`config.mk`:
```
export PLATFORM = asap7
export DESIGN_NAME = spi_arbiter
export DESIGN_NICKNAME = d
export VERILOG_FILES = /design/src/rtl/spi_arbiter.sv
export SDC_FILE = /design/constraint.sdc
export NUM_CORES = 1
export LEC_CHECK = 0
export BUFFER_PORTS_ARGS = -buffer_cell BUFx2_ASAP7_75t_R
export CELL_PAD_IN_SITES_DETAIL_PLACEMENT = 1
export CELL_PAD_IN_SITES_GLOBAL_PLACEMENT = 2
export CORE_UTILIZATION = 32
export CORNER = BC
export DETAILED_ROUTE_END_ITERATION = 8
export GPL_TIMING_DRIVEN = 1
export PLACE_DENSITY = 0.73
export SKIP_LAST_GASP = 1
export SYNTH_ARGS = -nofsm -noshare
export SYNTH_HDL_FRONTEND = slang
export SYNTH_SLANG_ARGS = --single-unit
```
`constraint.sdc`:
```
# times in ps, capacitances in fF
create_clock -name clk -period 240 [get_ports clk]
set_input_delay 12 -clock clk [delete_from_list [all_inputs] [get_ports clk]]
set_output_delay 12 -clock clk [all_outputs]
set_load 2 [all_outputs]
```
`src/rtl/spi_arbiter.sv`:
```
// Round-robin arbiter sequencing N SPI clients onto one byte engine with CS setup/hold gaps.
// Optional WAIT_CMD idle timeout is built when SPI_ARB_TIMEOUT_EN is defined.
module spi_arbiter #(
   parameter int unsigned N        = 3,
   parameter int unsigned CS_SETUP = 2,
   parameter int unsigned CS_HOLD  = 2,
   parameter int unsigned TIMEOUT  = 1023
) (
   input  logic           clk,
   input  logic           reset,
   input  logic [N-1:0]   req,
   input  logic [N-1:0]   cmd_valid,
   input  logic [N-1:0]   cmd_rw,
   input  logic [N-1:0]   cmd_last,
   input  logic [8*N-1:0] cmd_wdata,
   output logic [N-1:0]   cmd_ready,
   output logic [N-1:0]   rsp_valid,
   output logic [7:0]     rsp_rdata,
   output logic [N-1:0]   gnt,
   output logic [N-1:0]   CS,
   output logic [N-1:0]   timeout,
   output logic           eng_rd_req,
   output logic           eng_wr_req,
   output logic [7:0]     eng_wdata,
   input  logic           eng_ack,
   input  logic [7:0]     eng_rdata
);
   localparam int unsigned PW = (N > 1) ? $clog2(N) : 1;
   localparam int unsigned CW = 16;

   if (N < 1 || N > 8 || CS_SETUP < 1 || CS_HOLD < 1 || TIMEOUT < 1) begin : g_bad_param
      $error("spi_arbiter: parameter out of range");
   end

   typedef enum logic [2:0] {
      S_IDLE, S_SETUP, S_WAIT_CMD, S_ISSUE, S_RELEASE, S_HOLD
   } state_t;

   state_t        state_q;
   logic [PW-1:0] ptr_q;
   logic [N-1:0]  gnt_q;
   logic [N-1:0]  cs_q;
   logic [N-1:0]  cmd_ready_q;
   logic [N-1:0]  rsp_valid_q;
   logic [7:0]    rsp_rdata_q;
   logic          eng_rd_q;
   logic          eng_wr_q;
   logic [7:0]    eng_wdata_q;
   logic          rw_q;
   logic          last_q;
   logic [CW-1:0] cnt_q;

   logic [PW-1:0] pick_c;
   logic          found_c;
   logic [PW:0]   idx_c;
   logic [7:0]    wbyte_c [N];

   // First requester after ptr, wrapping modulo N.
   always_comb begin
      pick_c  = '0;
      found_c = 1'b0;
      idx_c   = '0;
      for (int unsigned i = 1; i <= N; i++) begin
         idx_c = (PW+1)'(ptr_q) + (PW+1)'(i);
         if (idx_c >= (PW+1)'(N)) idx_c = idx_c - (PW+1)'(N);
         if (!found_c && req[idx_c[PW-1:0]]) begin
            pick_c  = idx_c[PW-1:0];
            found_c = 1'b1;
         end
      end
   end

   always_comb begin
      for (int unsigned i = 0; i < N; i++) wbyte_c[i] = cmd_wdata[8*i +: 8];
   end

`ifdef SPI_ARB_TIMEOUT_EN
   logic [CW-1:0] tmo_q;
   logic [N-1:0]  timeout_q;
   logic          tmo_hit_c;

   assign tmo_hit_c = (tmo_q == CW'(TIMEOUT - 1));

   // Idle counter: runs only while the owner sits in WAIT_CMD without a command.
   always_ff @(posedge clk or posedge reset) begin
      if (reset) tmo_q <= '0;
      else if (state_q == S_WAIT_CMD && !cmd_valid[ptr_q]) tmo_q <= tmo_q + CW'(1);
      else tmo_q <= '0;
   end
   assign timeout = timeout_q;
`else
   assign timeout = '0;
`endif

   always_ff @(posedge clk or posedge reset) begin
      if (reset) begin
         state_q     <= S_IDLE;
         ptr_q       <= PW'(N - 1);
         gnt_q       <= '0;
         cs_q        <= '1;
         cmd_ready_q <= '0;
         rsp_valid_q <= '0;
         rsp_rdata_q <= '0;
         eng_rd_q    <= 1'b0;
         eng_wr_q    <= 1'b0;
         eng_wdata_q <= '0;
         rw_q        <= 1'b0;
         last_q      <= 1'b0;
         cnt_q       <= '0;
`ifdef SPI_ARB_TIMEOUT_EN
         timeout_q   <= '0;
`endif
      end else begin
         rsp_valid_q <= '0;
`ifdef SPI_ARB_TIMEOUT_EN
         timeout_q   <= '0;
`endif
         case (state_q)
            S_IDLE: begin
               if (found_c) begin
                  gnt_q   <= N'(1) << pick_c;
                  cs_q    <= ~(N'(1) << pick_c);
                  ptr_q   <= pick_c;
                  cnt_q   <= '0;
                  state_q <= S_SETUP;
               end
            end
            S_SETUP: begin
               if (cnt_q == CW'(CS_SETUP - 1)) begin
                  cmd_ready_q <= gnt_q;
                  state_q     <= S_WAIT_CMD;
               end else begin
                  cnt_q <= cnt_q + CW'(1);
               end
            end
            S_WAIT_CMD: begin
               if (cmd_valid[ptr_q]) begin
                  rw_q        <= cmd_rw[ptr_q];
                  last_q      <= cmd_last[ptr_q];
                  eng_wdata_q <= wbyte_c[ptr_q];
                  eng_rd_q    <= cmd_rw[ptr_q];
                  eng_wr_q    <= ~cmd_rw[ptr_q];
                  cmd_ready_q <= '0;
                  state_q     <= S_ISSUE;
               end else if (!req[ptr_q]) begin
                  cmd_ready_q <= '0;
                  gnt_q       <= '0;
                  cs_q        <= '1;
                  cnt_q       <= '0;
                  state_q     <= S_HOLD;
               end
`ifdef SPI_ARB_TIMEOUT_EN
               else if (tmo_hit_c) begin
                  timeout_q   <= gnt_q;
                  cmd_ready_q <= '0;
                  gnt_q       <= '0;
                  cs_q        <= '1;
                  cnt_q       <= '0;
                  state_q     <= S_HOLD;
               end
`endif
            end
            S_ISSUE: begin
               if (eng_ack) begin
                  if (rw_q) rsp_rdata_q <= eng_rdata;
                  eng_rd_q <= 1'b0;
                  eng_wr_q <= 1'b0;
                  state_q  <= S_RELEASE;
               end
            end
            S_RELEASE: begin
               // A dropped req is only honoured once the byte has fully completed.
               if (!eng_ack) begin
                  rsp_valid_q <= gnt_q;
                  if (last_q || !req[ptr_q]) begin
                     gnt_q   <= '0;
                     cs_q    <= '1;
                     cnt_q   <= '0;
                     state_q <= S_HOLD;
                  end else begin
                     cmd_ready_q <= gnt_q;
                     state_q     <= S_WAIT_CMD;
                  end
               end
            end
            S_HOLD: begin
               if (cnt_q == CW'(CS_HOLD - 1)) state_q <= S_IDLE;
               else cnt_q <= cnt_q + CW'(1);
            end
            default: state_q <= S_IDLE;
         endcase
      end
   end

   assign gnt        = gnt_q;
   assign CS         = cs_q;
   assign cmd_ready  = cmd_ready_q;
   assign rsp_valid  = rsp_valid_q;
   assign rsp_rdata  = rsp_rdata_q;
   assign eng_rd_req = eng_rd_q;
   assign eng_wr_req = eng_wr_q;
   assign eng_wdata  = eng_wdata_q;
endmodule

```
==> results of run 1 <==
==> how the worst max path moves through the flow <==
stage	startpoint	slack [ps]	endpoint	depth (start not counted)
3_3_place_gp	ptr_q[0]$_DFFE_PP0P_	2	cnt_q[13]$_DFFE_PP0P_	7
5_1_grt	cnt_q[5]$_DFFE_PP0P_	0.9	cnt_q[15]$_DFFE_PP0P_	6
2_1_floorplan	cnt_q[1]$_DFFE_PP0P_	-3	cnt_q[15]$_DFFE_PP0P_	7
3_5_place_dp	ptr_q[0]$_DFFE_PP0P_	-1	CS[2]$_DFFE_PP1P_	7
6_report	cnt_q[5]$_DFFE_PP0P_	5	cnt_q[15]$_DFFE_PP0P_	6
4_1_cts	cnt_q[5]$_DFFE_PP0P_	6	cnt_q[15]$_DFFE_PP0P_	6
==> final cells by class <==
class                   count  area share
clock buffers               6      0.0117
multi-input cells         225       0.370
well taps                  88      0.0403
flip-flops and latches     53       0.315
tie cells                  56      0.0385
inverters                  55      0.0380
clock inverters             2     0.00229
repair buffers            151       0.184
==> through the flow <==
stage	worst slack (ps)	setup TNS, ps	utilization
3_3_place_gp	1.84	0	0.418
5_1_grt	0.857	0	0.441
6_report	5.47	0	0.441
2_1_floorplan	-3.20	-3.20	-
4_1_cts	6.29	0	0.440
3_5_place_dp	-0.999	-4.42	0.418
==> layer usage <==
| layer | GRT usage | wire, microns | vias up |
|---|---|---|---|
| M7 | 0 | 0 | - |
| M6 | 0 | 0 | 0 |
| M5 | 0.0295 | 66 | 0 |
| M4 | 0.0188 | 79 | 59 |
| M3 | 0.158 | 614 | 176 |
| M2 | 0.154 | 453 | 2300 |
| M1 | - | - | 1573 |
==> cell usage in the layout (no fill, tap or decap), types with 18 or more instances in the layout <==
| cell type | netlist | routed |
|---|---|---|
| BUFx2_ASAP7_75t_R | 19 | 107 |
| OA21x2_ASAP7_75t_R | 32 | 32 |
| TIEHIx1_ASAP7_75t_R | 1 | 53 |
| OAI21x1_ASAP7_75t_R | 18 | 18 |
| AO21x1_ASAP7_75t_R | 28 | 28 |
| DFFASRHQNx1_ASAP7_75t_R | 53 | 53 |
| NAND2x1_ASAP7_75t_R | 21 | 21 |
| BUFx3_ASAP7_75t_R | 0 | 43 |
| INVx1_ASAP7_75t_R | 54 | 54 |
| OR4x1_ASAP7_75t_R | 18 | 18 |
==> worst min-delay path, delay by kind of cell <==
family,cells,cell delay [ps]
buffers and inverters,3,65
==> cells by family after synthesis <==
| kind of cell | count (synthesis) | share of synthesized area |
|---|---|---|
| other | 2 | 0.00183 |
| and+or+nand+nor | 110 | 0.218 |
| DFF | 53 | 0.420 |
| buffers and inverters | 76 | 0.0856 |
| AOI/OAI and AO/OA | 115 | 0.275 |
==> registers in the layout, indices dropped and copies added, names as in the netlist <==
name        cells
cnt_q          16
last_q          1
state_q         3
eng_wr_req      1
rw_q            1
cmd_ready       3
eng_wdata       8
rsp_valid       3
gnt             3
rsp_rdata       8
CS              3
ptr_q           2
eng_rd_req      1
==> power by group <==
part / leakage (nW) / switching [mW] / internal, mW
logic: 27.0 / 0.598 / 0.570
registers: 5.93 / 0.0753 / 0.435
clock network: 0.707 / 0.111 / 0.0830
==> timing repair <==
action / 4_1_cts / 5_1_grt
setup buffers: 2 / 0
hold buffers: 29 / 2
hold endpoints to repair: 31 / 2
gates resized for setup: 0 / 0
endpoints found under the setup margin: 15 / 0
==> summary by stage, run 1 <==
Outcome
The flow ran to the end, and the final reports show no timing, DRC or antenna violations.

Floorplan
The floorplan step set the die height to 14.2 microns. The initial utilization of the core area, before any placement, comes to 0.332. The floorplan step defined a core boundary enclosing 144 sq um. The die covers 202 sq um. The die extent in x is 14.2 microns. The count of boundary I/O pins is 80. The floorplan has 44 rows.

Layout
The repair_antennas step left the layout with diodes totalling 0. The number of nets in the finished design is 594. With fillers left out, the area of the finished cells amounts to 63.7 sq um. Fill cells in the final layout number 1015. Of the cells placed in the final design, the portion with a size suffix greater than 1 is 0.418. The flip-flop and latch area is 20.1 sq um. The layout overhead on the synthesized area is 33.1%. The number of cells in the finished layout apart from fillers is 636. The multi-input combinational cells in the finished layout cover a total of 23.6 sq um.

Timing
The worst-margin pin slew is 120 ps. The post-route clock skew is 2.71 ps. Setup repair after global routing left no endpoint under its margin. The number of endpoints failing setup at the final stage is 0. The part of the cycle the worst path needs is 0.977. In this run the tightest slew margin relative to its limit is 0.626.

The hold violation total from the final report came to 0. For the finished layout, the period the worst path requires is 235 ps. For this run, the top clock speed supported by timing is 4260 MHz. The number of slew-limit violations in the final report is 0. The tightest hold path in the finished design has a slack of 0.563 ps.

Global route
The wire length of the first global-routing pass is 1890 microns. The maximum number of pins on one net before global-route repair is 18. The via count of the first global-routing pass is 3958. Across every metal layer, demand over resource in global routing totals 0.0742. The remaining global-route overflow is 0.

Synthesis
The flop and latch count out of synthesis is 53. The sequential share of the synthesized area is 0.420. The cell with the most instances after synthesis is INVx1_ASAP7_75t_R. Synthesis produced 356 cells. After synthesis, the most frequently instantiated cells are 54 x INVx1_ASAP7_75t_R, 53 x DFFASRHQNx1_ASAP7_75t_R, 32 x OA21x2_ASAP7_75t_R. Ranked by total cell area, the synthesized netlist is headed by DFFASRHQNx1_ASAP7_75t_R 42%, OA21x2_ASAP7_75t_R 6.8%, AO21x1_ASAP7_75t_R 5.1%. The async set-or-reset flop fraction in the synthesized netlist is 1.00. For this run, the number of Yosys warnings is 1. The synthesized netlist occupies a cell area of 47.9 sq um.

For this run, the leading register cell type out of synthesis is DFFASRHQNx1_ASAP7_75t_R. The largest area contributor in the synthesized netlist is DFFASRHQNx1_ASAP7_75t_R. The mean post-synth cell area is 0.134 sq um.

The share of synthesized area in the top cell type comes to 0.420. The distinct cell type count after synthesis is 37.

CTS
The root buffer cell chosen for the clock tree is BUFx4_ASAP7_75t_R. The TritonCTS clock tree is built. The clock-pin slew on the worst setup and hold paths is 23 ps.

The count of clock tree sinks is 53. TritonCTS created 5 clock buffers. The longest clock path from root to sink contains 2 buffers. CTS built an H-tree with a depth of 2.

The clock reaches the later pin of the worst-skew pair after 45 ps.

Drt
The antenna violation net count after detailed routing is 0. After detailed routing, the average wire length per cell comes to 1.91 microns. Summed over all layers, the routed wires come to 1210 microns. The via count is 4108. The average via count per standard cell is 6.46.

The total iterations of the first detailed-routing run is 3. The first routing iteration left 70 violations. The DRC violation count after routing is 0.

Run
The max-cap violation count is 0.

Placed design
The final weighted congestion of routability-driven global placement is 0.555. The count of input and output buffers is 76. Once placement completed, the tool counted placed cells totaling 595. The post-detailed-placement cell area is 60.3 sq um. The wire-length estimate of the detail-placed layout is 967 microns.

Critical path
The worst register-to-register path has a setup slack of 5 ps. The cell with the biggest individual delay on the critical path is DFFASRHQNx1_ASAP7_75t_R. The cell with the most instances on the worst path is OR4x1_ASAP7_75t_R. The startpoint identified for the worst register-to-register timing path is cnt_q[5]$_DFFE_PP0P_.

The largest fanout of any net on the critical path is 5. At the worst endpoint, the required time is 283 ps. The worst setup path is launched from a flip-flop.

The endpoint of the lowest-slack register-to-register path is cnt_q[15]$_DFFE_PP0P_. The worst setup path is of the reg -> reg kind. The maximum single-stage delay on the critical path is 54 ps. The worst setup path is captured at a flip-flop.

The largest delay contributor family on the critical path is simple AND/OR/NAND/NOR gates. The critical path goes through OR4x1 > OR5x1 > OR4x2 > OA31x2 > OR4x1 > AO21x2. The arrival time reported for the critical path endpoint is 278 ps. The critical path contains buffers and inverters numbering 0 combined.

The path depth of the worst reg2reg path is 6.

Power and ir drop
The total power after layout is 1.87 mW. The worst voltage drop across the vdd grid is 0.00492 V. Power spread over the standard cell area amounts to 29400 nW/um^2.

The leakage dissipation is 33.6 nW.

Worst hold path
The class of the tightest hold or removal check is in -> async.
Power figures use the tool's default switching activity.
==> run 2, diff against run 1 <==
- MAX_ROUTING_LAYER: not set -> M5
==> summary by stage, run 2 (synthesis results as in run 1) <==
Drt
The total wirelength of the detailed-routed design is 1220 microns (was 1210 microns). The total length of routed M4 wires is 75 microns (was 79 microns). The total iterations of the first detailed-routing run is 4 (was 3). The average via count per standard cell was 6.34 (was 6.46). The via count was 4070 (was 4108).

The detailed-route wire length per cell came to 1.90 microns (was 1.91 microns). The antenna violation net count after detailed routing is 0 (unchanged). The M2 wire length is 457 microns (was 453 microns). The number of DRC markers in iteration 0 is 135 (was 70). The routed length on M3 was 610 microns (was 614 microns). The DRC violation count after routing is 0 (unchanged).

Floorplan
The number of placement rows was 44 (unchanged). The height of the die is 14.2 microns (unchanged). The initial core utilization is 0.332 (unchanged).

The die area is 202 sq um (unchanged). The die extent in x was 14.2 microns (unchanged). The area of the core was 144 sq um (unchanged). The count of boundary I/O pins is 80 (unchanged).

Critical path
The count of buffer and inverter cells on the critical path came to 1 (was 0). The kind of capture point of the worst setup path is a flip-flop (unchanged). The cell with the biggest individual delay on the critical path is DFFASRHQNx1_ASAP7_75t_R (unchanged). The worst path required time is 276 ps (was 283 ps). The largest delay contributor family on the critical path is simple AND/OR/NAND/NOR gates (unchanged).

The maximum single-stage delay on the critical path is 54 ps (about the same). The arrival time reported for the critical path endpoint was 267 ps (was 278 ps). The critical path launch point type is a flip-flop (unchanged).

Series of cell instances along the critical path: AND4x1 > AND5x1 > AO21x1 > BUFx3 > OR4x1 > AND3x1 > AO211x2 (was OR4x1 > OR5x1 > OR4x2 > OA31x2 > OR4x1 > AO21x2). The class of the most critical setup path is reg -> reg (unchanged). The largest fanout of any net on the critical path was 13 (was 5).

CTS
The number of buffers added by the clock tree synthesis step is 5 (unchanged). The H-tree depth is 2 (unchanged). The number of buffers between clock root and the deepest sink came to 2 (unchanged). The clock-pin slew on the worst setup and hold paths came to 23 ps (about the same).

The TritonCTS clock tree is built (unchanged). The quantity of gates resized following cts is 0 (unchanged). The clock network latency to the later pin of the worst-skew pair is 46 ps (was 45 ps). The count of clock tree sinks is 53 (unchanged). The clock root buffer is BUFx4_ASAP7_75t_R (unchanged).

Placed design
The final weighted congestion of routability-driven global placement is 0.592 (was 0.555). The post-detailed-placement cell area is 60.3 sq um (unchanged). The count of input and output buffers is 76 (unchanged). The half-perimeter wire length after placement is 968 microns (was 967 microns).

Timing
The relative slew slack is 0.626 (about the same). Unrepaired setup endpoints after global routing: no (unchanged). The hold violation total from the final report is 0 (unchanged). The minimum period implied by the final worst setup slack is 231 ps (was 235 ps). The number of endpoints failing setup at the final stage is 0 (unchanged). The worst-margin pin slew is 120 ps (about the same). The part of the cycle the worst path needs is 0.964 (was 0.977).

The number of slew-limit violations in the final report is 0 (unchanged). The post-route clock skew came to 3.19 ps (was 2.71 ps). The highest achievable clock rate is 4320 MHz (was 4260 MHz).

The smallest hold slack was 0.888 ps (was 0.563 ps).

Global route
The remaining global-route overflow is 0 (unchanged). The via count of the first global-routing pass was 3992 (was 3958). The total track usage is 0.0964 (was 0.0742). The maximum number of pins on one net before global-route repair is 18 (unchanged). The wire length of the first global-routing pass is 1900 microns (was 1890 microns).

Layout
Most frequent cells in the layout: 112 x BUFx2_ASAP7_75t_R, 54 x INVx1_ASAP7_75t_R, 53 x DFFASRHQNx1_ASAP7_75t_R, 53 x TIEHIx1_ASAP7_75t_R, 44 x BUFx3_ASAP7_75t_R (was 107 x BUFx2_ASAP7_75t_R, 54 x INVx1_ASAP7_75t_R, 53 x DFFASRHQNx1_ASAP7_75t_R, 53 x TIEHIx1_ASAP7_75t_R, 43 x BUFx3_ASAP7_75t_R). The flip-flop count of the largest register, all copies and words added is 16 (unchanged). The share of layout cells above drive strength 1 came to 0.424 (was 0.418). The count of antenna diodes in the layout is 0 (unchanged). The post-route standard cell area excluding fillers is 64.0 sq um (was 63.7 sq um). The leading cell type in the layout, fill and taps excluded was BUFx2_ASAP7_75t_R (unchanged). The layout overhead on the synthesized area is 33.8% (was 33.1%). The register bank with the most flops is cnt_q (unchanged). The number of nets in the finished design is 600 (was 594).

Power and ir drop
The total power after layout was 1.87 mW (about the same). The worst voltage drop across the vdd grid is 0.00615 V (was 0.00492 V). The power density over cell area was 29200 nW/um^2 (was 29400 nW/um^2).

The leakage dissipation is 33.9 nW (was 33.6 nW).

Run
The max-cap violation count was 0 (unchanged).

Outcome
Status: complete, no violations (unchanged).

Worst hold path
The class of the tightest hold or removal check was in -> reg (was in -> async).
## run 2: cell type report
cell class	count	area [sq um]
Multi-Input combinational cell	225	23.6
Tie cell	56	2.45
Inverter	55	2.42
Tap cell	88	2.57
Fill cell	1013	80.3
Timing Repair Buffer	157	12.2
Clock inverter	3	0.262
Clock buffer	5	0.510
Sequential cell	53	20.1
## run 2: worst paths after layout
check / start / to / slack, ps / depth (start not counted)
min in group asynchronous: reset / rsp_rdata[7]$_DFFE_PP0P_ / 1 / 3
max in group asynchronous: reset / eng_wdata[1]$_DFFE_PP0P_ / 173 / 4
worst min-delay path: cmd_rw[1] / eng_rd_req$_DFFE_PP0P_ / 0.9 / 4
worst max register to register: cnt_q[3]$_DFFE_PP0P_ / cnt_q[3]$_DFFE_PP0P_ / 9 / 7
worst max-delay path: cnt_q[3]$_DFFE_PP0P_ / cnt_q[3]$_DFFE_PP0P_ / 9 / 7
worst min register to register: cmd_ready[2]$_DFFE_PP0P_ / cmd_ready[2]$_DFFE_PP0P_ / 39 / 1
## run 2: routing by layer
metal,part of all wire,GRT usage
M6,0,-
M7,0,-
M4,0.062,0.0174
M5,0.061,0.0299
M2,0.38,0.154
M3,0.50,0.158
## run 2: repair_timing
action                                 in CTS  in global routing
endpoints found under the hold margin      32                  4
pin swaps                                   0                  0
hold buffers                               32                  4
setup endpoints to repair                  16                  1
setup buffers                               2                  1
## run 2: tightest hold or removal path, delay by kind of cell
family	cells	cell delay, ps
buffers and inverters	1	10
AO/OA/AOI/OAI	2	28
AND/OR/NAND/NOR	1	10
## run 2: report_power, final
part | internal, mW | total, mW | leakage (nW) | switching [mW]
combinational | 0.577 | 1.18 | 27.4 | 0.604
clock | 0.0591 | 0.176 | 0.576 | 0.117
sequential | 0.435 | 0.510 | 5.93 | 0.0748
## run 2: metrics by stage
step / utilization / setup TNS [ps] / setup slack, ps / cells
6_report: 0.444 / 0 / 8.58 / 642
4_1_cts: 0.441 / 0 / 4.88 / 637
3_3_place_gp: 0.418 / 0 / 1.73 / 595
3_5_place_dp: 0.418 / -7.16 / -1.77 / 595
5_1_grt: 0.444 / 0 / 2.23 / 642
2_1_floorplan: - / -3.20 / -3.20 / 410
==> run 3, diff against run 2 <==
- BUFFER_PORTS_ARGS: -buffer_cell BUFx2_ASAP7_75t_R -> not set
- DONT_BUFFER_PORTS: not set -> 1
- PLACE_DENSITY: 0.73 -> 0.65
==> summary by stage, run 3 (synthesis results as in run 1) <==
Outcome
Status: complete, no violations (unchanged).

Critical path
The class of the most critical setup path was reg -> reg (unchanged). The startpoint of the worst setup timing path is ptr_q[0]$_DFFE_PP0P_ (was cnt_q[3]$_DFFE_PP0P_). The kind of capture point of the worst setup path was a flip-flop (unchanged). The largest fanout of any net on the critical path is 6 (was 13). The arrival time reported for the critical path endpoint is 268 ps (was 267 ps).

The worst path required time is 275 ps (was 276 ps). The critical path launch point type is a flip-flop (unchanged). The worst flop-to-flop path startpoint is ptr_q[0]$_DFFE_PP0P_ (was cnt_q[3]$_DFFE_PP0P_).

Power and ir drop
The power density over cell area is 30200 nW/um^2 (was 29200 nW/um^2). The leakage dissipation is 32.3 nW (was 33.9 nW). The proportion of power drawn by flip-flops and latches is 0.280 (was 0.273). The net switching share of the total power is 0.428 (was 0.426).

The clock network fraction of design power is 0.108 (was 0.094). The combinational fraction of design power came to 0.612 (was 0.632). The worst voltage drop across the vdd grid is 0.00556 V (was 0.00615 V). The switching power was 0.780 mW (was 0.796 mW). The total power after layout is 1.82 mW (was 1.87 mW).

The cell-internal power was 1.04 mW (was 1.07 mW).

Floorplan
The number of placement rows is 44 (unchanged). The height of the die is 14.2 microns (unchanged). The initial core utilization was 0.332 (unchanged).

The die area came to 202 sq um (unchanged). The area of the core is 144 sq um (unchanged). The die extent in x came to 14.2 microns (unchanged). The count of boundary I/O pins is 80 (unchanged).

Drt
The M2 wire length is 506 microns (was 457 microns). The total iterations of the first detailed-routing run is 3 (was 4). The total length of routed M4 wires was 83 microns (was 75 microns). The total wirelength of the detailed-routed design is 1220 microns (about the same). The DRC violation count after routing is 0 (unchanged).

The detailed-route wire length per cell came to 2.09 microns (was 1.90 microns). The routed length on M3 was 572 microns (was 610 microns). The number of DRC markers in iteration 0 is 128 (was 135).

The antenna violation net count after detailed routing was 0 (unchanged). The via count was 3904 (was 4070). The average via count per standard cell was 6.66 (was 6.34).

Worst hold path
The class of the tightest hold or removal check is in -> reg (unchanged). The launch point of the worst hold path is req[2] (was cmd_rw[1]).

Placed design
The count of input and output buffers is 0 (was 76). The half-perimeter wire length after placement is 924 microns (was 968 microns). The final weighted congestion of routability-driven global placement was 0.617 (was 0.592). The worst-case setup slack after placement was 4.24 ps (was -1.77 ps).

Global route
The total track usage was 0.0983 (was 0.0964). The maximum number of pins on one net before global-route repair was 20 (was 18). The via count of the first global-routing pass is 3831 (was 3992).

The wire length of the first global-routing pass is 1920 microns (was 1900 microns). The remaining global-route overflow is 0 (unchanged).

Timing
The worst-margin pin slew is 76.6 ps (was 120 ps). The number of endpoints failing setup at the final stage is 0 (unchanged). The part of the cycle the worst path needs is 0.972 (was 0.964). The minimum period implied by the final worst setup slack is 233 ps (was 231 ps).

Unrepaired setup endpoints after global routing: yes (was no). The post-route clock skew is 3.36 ps (was 3.19 ps). The smallest hold slack was 1.69 ps (was 0.888 ps). The hold violation total from the final report was 0 (unchanged).

The highest achievable clock rate came to 4290 MHz (was 4320 MHz). The post-layout worst setup margin is 6.79 ps (was 8.58 ps). The number of slew-limit violations in the final report is 0 (unchanged).

The final sum of negative setup slack is 0 ps (unchanged). The relative slew slack came to 0.761 (was 0.626).

Layout
The count of antenna diodes in the layout is 0 (unchanged). The share of layout cells above drive strength 1 was 0.365 (was 0.424). The core occupancy in the finished layout is 0.418 (was 0.444).

The leading cell type in the layout, fill and taps excluded is BUFx2_ASAP7_75t_R (unchanged). Most frequent cells in the layout: 59 x BUFx2_ASAP7_75t_R, 54 x INVx1_ASAP7_75t_R, 53 x DFFASRHQNx1_ASAP7_75t_R, 53 x TIEHIx1_ASAP7_75t_R, 39 x BUFx3_ASAP7_75t_R (was 112 x BUFx2_ASAP7_75t_R, 54 x INVx1_ASAP7_75t_R, 53 x DFFASRHQNx1_ASAP7_75t_R, 53 x TIEHIx1_ASAP7_75t_R, 44 x BUFx3_ASAP7_75t_R). The register bank with the most flops is cnt_q (unchanged). The flip-flop count of the largest register, all copies and words added is 16 (unchanged).

The number of nets in the finished design is 544 (was 600). The layout overhead on the synthesized area is 26.2% (was 33.8%).

CTS
The number of buffers between clock root and the deepest sink is 2 (unchanged). The clock root buffer is BUFx4_ASAP7_75t_R (unchanged). The H-tree depth came to 2 (unchanged). The TritonCTS clock tree is built (unchanged). The clock-pin slew on the worst setup and hold paths is 23 ps (about the same). The count of clock tree sinks is 53 (unchanged). The number of buffers added by the clock tree synthesis step was 5 (unchanged). The clock network latency to the later pin of the worst-skew pair is 46 ps (about the same).

Run
The max-cap violation count was 0 (unchanged).
-- run 3: area by class of cell --
| class | count | area, sq um |
|---|---|---|
| fillers | 960 | 84.0 |
| multi-input cells | 225 | 23.8 |
| flip-flops and latches | 53 | 20.1 |
| repair buffers | 101 | 8.15 |
| well taps | 88 | 2.57 |
| tie cells | 56 | 2.45 |
| inverters | 55 | 2.42 |
| clock buffers | 6 | 0.744 |
| clock inverters | 2 | 0.146 |
-- run 3: through the flow --
step / instance area, sq um / instances
after global placement: 54.8 / 517
final: 60.4 / 586
after floorplan: 50.2 / 410
after CTS: 59.9 / 583
after detailed placement: 54.8 / 517
after global routing: 60.4 / 586
-- run 3: worst paths after layout --
kind	end	slack [ps]	depth (start not counted)
setup / recovery	gnt[2]$_DFFE_PP0P_	7	7
hold / removal	gnt[0]$_DFFE_PP0P_	2	4
setup reg to reg	gnt[2]$_DFFE_PP0P_	7	7
hold reg to reg	cmd_ready[0]$_DFFE_PP0P_	39	1
max in group asynchronous	cnt_q[7]$_DFFE_PP0P_	194	4
min in group asynchronous	ptr_q[1]$_DFFE_PP1P_	2	3
-- run 3: power by group through the flow --
| stage | logic, mW | clock network [mW] | registers, mW |
|---|---|---|---|
| after floorplan | 0.870 | 0 | 0.505 |
| after global placement | 1.04 | 0 | 0.519 |
| after detailed placement | 1.05 | 0 | 0.521 |
| after CTS | 1.11 | 0.201 | 0.512 |
| after global routing | 1.18 | 0.211 | 0.519 |
| final | 1.12 | 0.196 | 0.511 |
-- run 3: worst max-delay path, stage by stage, from the launching register on --
cell,delay (ps)
DFFASRHQNx1_ASAP7_75t_R,56
INVx2_ASAP7_75t_R,16
BUFx3_ASAP7_75t_R,19
OR4x1_ASAP7_75t_R,24
OA211x2_ASAP7_75t_R,32
OR3x1_ASAP7_75t_R,32
AND5x2_ASAP7_75t_R,30
OAI21x1_ASAP7_75t_R,11
-- run 3: what timing repair did --
item                       4_1_cts  5_1_grt
hold buffers                    58        1
resized for setup                0        3
hold endpoints to repair        38        1
setup endpoints to repair        0       11
setup buffers                    0        2
-- run 3: per-layer routing --
| layer | track usage | part of all wire | vias up |
|---|---|---|---|
| M7 | - | 0 | - |
| M6 | - | 0 | 0 |
| M5 | 0.0224 | 0.051 | 0 |
| M4 | 0.0231 | 0.068 | 56 |
| M3 | 0.151 | 0.47 | 184 |
| M2 | 0.172 | 0.41 | 2191 |
| M1 | - | - | 1473 |
